<file path="src/rtl/pn_checker_pkg.sv">
// Shared constants and types for the PRBS-7 pattern checker.
package pn_checker_pkg;

  localparam int PRBS7_W = 7;
  localparam int TAP_HI  = 6;
  localparam int TAP_LO  = 5;
  localparam int CNT_W   = 32;

  typedef enum logic {
    SEARCH = 1'b0,
    LOCKED = 1'b1
  } state_e;

endpackage

</file>
<file path="src/rtl/prbs7_lfsr.sv">
// PRBS-7 (x^7+x^6+1) shift register: loads received bits while searching,
// free-runs on its own prediction (flywheel) once locked.
module prbs7_lfsr
  import pn_checker_pkg::*;
(
  input  logic clk,
  input  logic rst_n,
  input  logic en_i,
  input  logic load_i,
  input  logic data_i,
  output logic pred_o,
  output logic zero_o
);

  logic [PRBS7_W-1:0] sr_q;
  logic [PRBS7_W-1:0] sr_d;

  assign pred_o = sr_q[TAP_HI] ^ sr_q[TAP_LO];
  assign zero_o = (sr_q == '0);

  always_comb begin
    sr_d = sr_q;
    if (en_i) begin
      sr_d = {sr_q[PRBS7_W-2:0], (load_i ? data_i : pred_o)};
    end
  end

  always_ff @(posedge clk or negedge rst_n) begin
    if (!rst_n) begin
      sr_q <= '0;
    end else begin
      sr_q <= sr_d;
    end
  end

endmodule

</file>
<file path="config.mk">
export PLATFORM = ihp-sg13g2
export DESIGN_NAME = prbs7_lfsr
export DESIGN_NICKNAME = d
export VERILOG_FILES = /design/src/rtl/pn_checker_pkg.sv /design/src/rtl/prbs7_lfsr.sv
export SDC_FILE = /design/constraint.sdc
export NUM_CORES = 1
export LEC_CHECK = 0
export BUFFER_PORTS_ARGS = -buffer_cell sg13g2_buf_2
export CORE_AREA = 20 20 83 86
export CTS_BUF_LIST = sg13g2_buf_16
export DETAILED_ROUTE_END_ITERATION = 8
export DIE_AREA = 0 0 103 106
export PLACE_DENSITY = 0.3
export SYNTH_ARGS = -nofsm -noshare
export SYNTH_HDL_FRONTEND = slang
export SYNTH_SLANG_ARGS = --single-unit
</file>
<file path="constraint.sdc">
create_clock -name clk -period 0.8 [get_ports clk]
set_input_delay 0 -clock clk [delete_from_list [all_inputs] [get_ports clk]]
set_output_delay 0 -clock clk [all_outputs]
set_load 0.02 [all_outputs]
</file>
==> impl_metrics.tcl, run 1 <==
set metrics [dict create \
    die_width_um 103 \
    grt_pass1_wl_um 1290 \
    status "completed" \
    path_max_fanout 3 \
    clock-root-buffer "buf_16" \
    crit_start "sr_q[1]$_DFFE_PN0P_" \
    drv_fanout 0 \
    overflow 0 \
    drc 0 \
    area_delta_synth_final_pct 33.3 \
    grt_pass1_vias 214 \
    synth_top_area_share 0.630 \
    hp-class "in2async" \
    grtUsageTotal 0.0132 \
    grt_most_used_layer "Metal2" \
    hold_viol_final 0 \
    grt_max_degree 8 \
    clock_latency_ns 0.12 \
    cts_setup_buffers 0 \
    finish.net_count 34 \
    clockBufferDepth 2 \
    critical_path_class "reg2out" \
    period_share 0.949 \
    num_vias 175 \
    netlist_area_um2 544 \
    max-cap-violations 0 \
    rrSetupSlack_ns 0.13 \
    fin_crit_ns 0.759 \
    synthCells 19 \
    max_freq_ghz 1.32 \
    drtIter0Drc 5 \
    syn-num-nets 24 \
    postLayoutSetupSlackWorst_ns 0.0406 \
    r2r-end "sr_q[0]$_DFFE_PN0P_" \
    ff2ff_path_depth 3 \
    finClkSkew_ns 0.000176 \
    htreeDepth 1 \
    tightest_slew_ns 0.126 \
    yosysTopAreaCell "dfrbpq_1" \
    relSlewSlack 0.950 \
    r2r-start "sr_q[5]$_DFFE_PN0P_" \
    numCtsBuffers 3 \
    yosysWarnings 1 \
    grtUsagemetal2 0.0280 \
    portBuffers 6 \
    crit_path_start_kind "flop" \
    critPathArrivalTime_ns 0.76 \
    placed_cell_area_um2 584 \
    place_ws_ns 0.140 \
    rsz0062_at_grt "no" \
    use_metal3 0.0250 \
    via_per_inst 6.25 \
    cts_resized 0 \
    largest_reg_flops 7 \
    clkTransAtPathRegs_ns 0.02 \
    rows 16 \
    cts_tree "done" \
    wirelength_um 835 \
    final_core_util 0.192 \
    end_kind "primary output" \
    leakage_nw 196 \
    diodes 0 \
    peakVddDrop_uv 8890 \
    grtUsagemetal4 0 \
    num_io_pins 7 \
    synth_cell_types 7 \
    ys_seq_area_frac 0.630 \
    dieArea_mm2 0.0109 \
    drt_pass1_iterations 2 \
    synth.ff_latch_count 7 \
    place_congestion 0.485 \
    required_ns 0.80 \
    avgRoutedWirePerCell_um 29.8 \
    reg.largest.list "sr_q x7" \
    finalSetupTns_ns 0 \
    finalSetupViolations 0 \
    final_cell_area_um2 726 \
    power_density_mw_per_mm2 2380 \
    hold_buffers 0 \
    finalMaxSlewViolations 0 \
    die_h_um 106 \
    regMostFlops "sr_q" \
    cts.sinks 7 \
    power_mw 1.73 \
    ant_nets 0 \
    layout-drive-gt1-share 0.357 \
    grt_antenna_before_repair 0 \
    synth_area_leaders "dfrbpq_1 (63%), mux2_1 (23%), mux2_2 (3.7%), buf_4 (2.7%), or4_1 (2.7%)" \
    start_util 0.144 \
    coreArea_mm2 0.00377 \
    avgSynthCellArea_um2 28.6 \
    taps 0 \
]
==> synthesized netlist by cell type <==
master,instances
buf_4,1
dfrbpq_1,7
mux2_1,7
mux2_2,1
nor4_1,1
or4_1,1
xor2_1,1
==> metrics by stage <==
step,hold WS (ns),cells
after global routing,0.138,28
after CTS,0.125,28
after global placement,0.245,24
after detailed placement,0.249,24
after floorplan,0.0970,19
final,0.127,28
==> worst max-delay path: stages, from the launching register on <==
cell      delay [ns]
dfrbpq_1        0.19
or4_1           0.21
nor4_1          0.11
buf_2           0.14
==> worst max-delay path by stage <==
stage	end	slack, ns	cells past startpoint
6_report	zero_o	0.04	3
5_1_grt	zero_o	0.005	3
2_1_floorplan	sr_q[0]$_DFFE_PN0P_	0.04	3
4_1_cts	zero_o	0.02	3
3_3_place_gp	sr_q[0]$_DFFE_PN0P_	0.13	3
3_5_place_dp	sr_q[0]$_DFFE_PN0P_	0.14	3
==> metal layers <==
metal	up-vias	wire [um]	part of all wire
Metal1	94	-	-
Metal2	81	385	0.46
Metal3	0	450	0.54
Metal4	0	0	0
Metal5	-	0	0
==> kinds of logic (layout without fill, tap and decap cells) <==
family                    Yosys count  after routing  synth area share
muxes                               8              8             0.270
DFF                                 7              7             0.630
and+or+nand+nor                     2              2            0.0467
xor gates and xnor gates            1              1            0.0267
buffers and inverters               1             10            0.0267
==> area by class of cell <==
type | instances | area [um^2]
Clock inverter | 1 | 5.44
Timing Repair Buffer | 6 | 54.4
Sequential cell | 7 | 343
Clock buffer | 3 | 136
Multi-Input combinational cell | 11 | 187
Fill cell | 264 | 3050
==> cells in the final DEF, fill, tap and decap left out <==
cell type	Yosys	layout
or4_1	1	1
nor4_1	1	1
dfrbpq_1	7	7
buf_2	0	6
buf_16	0	3
inv_1	0	1
mux2_1	7	7
mux2_2	1	1
xor2_1	1	1
==> power by group <==
part           switching, mW  total [mW]  internal (mW)
combinational         0.0919       0.248          0.156
sequential            0.0880       0.802          0.714
clock                  0.129       0.677          0.548
total                  0.309        1.73           1.42
No activity file was read; power rests on OpenSTA's default activity.
==> run 2: changes to the inputs <==
- ABC_AREA: unset -> 1
- MAX_ROUTING_LAYER: unset -> Metal4
- SLEW_MARGIN: unset -> 20
==> run 2 against run 1 <==
Against the previous run: final cell count increased by 82%; clock skew barely moved; first-iteration DRC count decreased by 60%; power is 20% lower; critical path type unchanged; largest cell class unchanged; wire length rose by 21%; global-route usage up 0.93 points; sequential cell count stayed put; final area up 10%; die area stayed put; worst setup slack better by 0.11 ns.
==> impl_metrics.tcl, run 2 <==
set metrics [dict create \
    end_kind "primary output" \
    dieArea_mm2 0.0109 \
    drc 0 \
    synth_cell_types 10 \
    finalSetupViolations 0 \
    relSlewSlack 0.957 \
    place_congestion 0.577 \
    layout-drive-gt1-share 0.196 \
    htreeDepth 1 \
    rows 16 \
    status "completed" \
    path_max_fanout 3 \
    rsz0062_at_grt "no" \
    power_density_mw_per_mm2 1730 \
    numCtsBuffers 3 \
    drv_fanout 0 \
    die_h_um 106 \
    hp-class "in2reg" \
    area_delta_synth_final_pct 32.5 \
    clock_latency_ns 0.12 \
    ant_nets 0 \
    place_ws_ns 0.228 \
    synth_top_area_share 0.569 \
    yosys_most_used_dff "dfrbpq_1" \
    crit_path_start_kind "flop" \
    grt_pass1_vias 296 \
    cts.sinks 7 \
    ys_seq_area_frac 0.569 \
    yosysTopAreaCell "dfrbpq_1" \
    finalMaxSlewViolations 0 \
    finish.net_count 57 \
    clkTransAtPathRegs_ns 0.02 \
    start_util 0.160 \
    coreArea_mm2 0.00377 \
    regMostFlops "sr_q" \
    grtUsagemetal2 0.0382 \
    avgRoutedWirePerCell_um 19.8 \
    via_per_inst 4.67 \
    grt_max_degree 8 \
    critical_path_class "reg2out" \
    required_ns 0.80 \
    critPathArrivalTime_ns 0.65 \
    syn-num-nets 45 \
    die_width_um 103 \
    regArea_um2 343 \
    synth.ff_latch_count 7 \
    wirelength_um 1010 \
    clockBufferDepth 2 \
    grt_pass1_wl_um 1630 \
    layout_common_cells "inv_1 (11), nand2_1 (11), dfrbpq_1 (7)" \
    avgSynthCellArea_um2 15.1 \
    cts_resized 0 \
    grt_most_used_layer "Metal2" \
    num_io_pins 7 \
    cts_setup_buffers 0 \
    taps 0 \
    diodes 0 \
    hold_buffers 0 \
    synth_area_leaders "dfrbpq_1 (57%), nand2_1 (13%), inv_1 (9.0%), o21ai_1 (9.0%), a21oi_2 (2.4%)" \
    clock-root-buffer "buf_16" \
    use_metal3 0.0273 \
    cts_tree "done" \
    synthCells 40 \
    netlist_area_um2 602 \
    dp_hpwl_um 793 \
    reg.largest.list "sr_q x7" \
    peakVddDrop_uv 3000 \
    overflow 0 \
    largest_reg_flops 7 \
    fin_crit_ns 0.654 \
    yosysWarnings 1 \
    synth_commonest_cells "nand2_1 (11), inv_1 (10), dfrbpq_1 (7), o21ai_1 (6)" \
    grtUsagemetal4 0 \
    drt_pass1_iterations 2 \
    portBuffers 6 \
    grtUsageTotal 0.0225 \
    period_share 0.817 \
    postLayoutSetupSlackWorst_ns 0.146 \
    max_freq_ghz 1.53 \
    max-cap-violations 0 \
    leakage_nw 189 \
    finalSetupTns_ns 0 \
    finClkSkew_ns 0.000557 \
    drtIter0Drc 2 \
    hold_viol_final 0 \
    fillers 277 \
    num_vias 238 \
    multi_input_area_um2 191 \
    tightest_slew_ns 0.108 \
    grt_antenna_before_repair 0 \
    yosysMostFrequentCell "nand2_1" \
]
-- run 2: cell types whose count changed in the layout (fill, tap and decap cells not counted), sizes merged, moves of 2 or more --
cell / delta
buf: +2
o21ai: +6
mux2: -8
inv: +10
nand2: +11
-- run 2: stage by stage --
step	util	cell area [um^2]	power [mW]	std cells	hold WS (ns)
2_1_floorplan	-	602	0.652	40	0.0970
3_3_place_gp	0.174	657	0.706	47	0.210
3_5_place_dp	0.174	657	0.703	47	0.206
4_1_cts	0.212	798	1.39	51	0.0788
5_1_grt	0.212	798	1.43	51	0.0949
6_report	0.212	798	1.38	51	0.0792
-- run 2: worst paths after layout --
check                                    start                  end  slack, ns  depth (start not counted)
max                        sr_q[5]$_DFFE_PN0P_               zero_o       0.15                          4
min                                       en_i  sr_q[3]$_DFFE_PN0P_       0.08                          2
max reg2reg                sr_q[5]$_DFFE_PN0P_  sr_q[0]$_DFFE_PN0P_       0.24                          4
min reg2reg                sr_q[2]$_DFFE_PN0P_  sr_q[3]$_DFFE_PN0P_       0.27                          2
max in group asynchronous                rst_n  sr_q[3]$_DFFE_PN0P_       0.65                          1
min in group asynchronous                rst_n  sr_q[0]$_DFFE_PN0P_       0.13                          1
-- run 2: per-layer routing --
layer | up-vias | wire length, um
Metal1 | 149 | -
Metal5 | - | 0
Metal3 | 0 | 427
Metal4 | 0 | 0
Metal2 | 89 | 580
-- run 2: area by class of cell --
class / count / share of cell area
sequential: 7 / 0.430
multi-input combinational: 22 / 0.239
clock buffer: 3 / 0.170
timing repair buffer: 8 / 0.0864
inverter: 10 / 0.0682
clock inverter: 1 / 0.00682
-- run 2: logic make-up after synthesis --
kind of cell / Yosys count / synth area share
xor+xnor: 1 / 0.0241
simple gates: 14 / 0.178
compound gates: 7 / 0.114
flops: 7 / 0.569
buf+inv: 11 / 0.114
-- run 2: critical path: stages, from the launching register on --
cell and delay, ns:
dfrbpq_1 0.19, inv_1 0.05, nand2_1 0.06, nor3_1 0.11
buf_2 0.13
-- run 2: where the power goes --
part | switching (mW) | internal [mW]
Sequential | 0.0196 | 0.548
Combinational | 0.0745 | 0.0520
Clock | 0.138 | 0.548
Total | 0.232 | 1.15
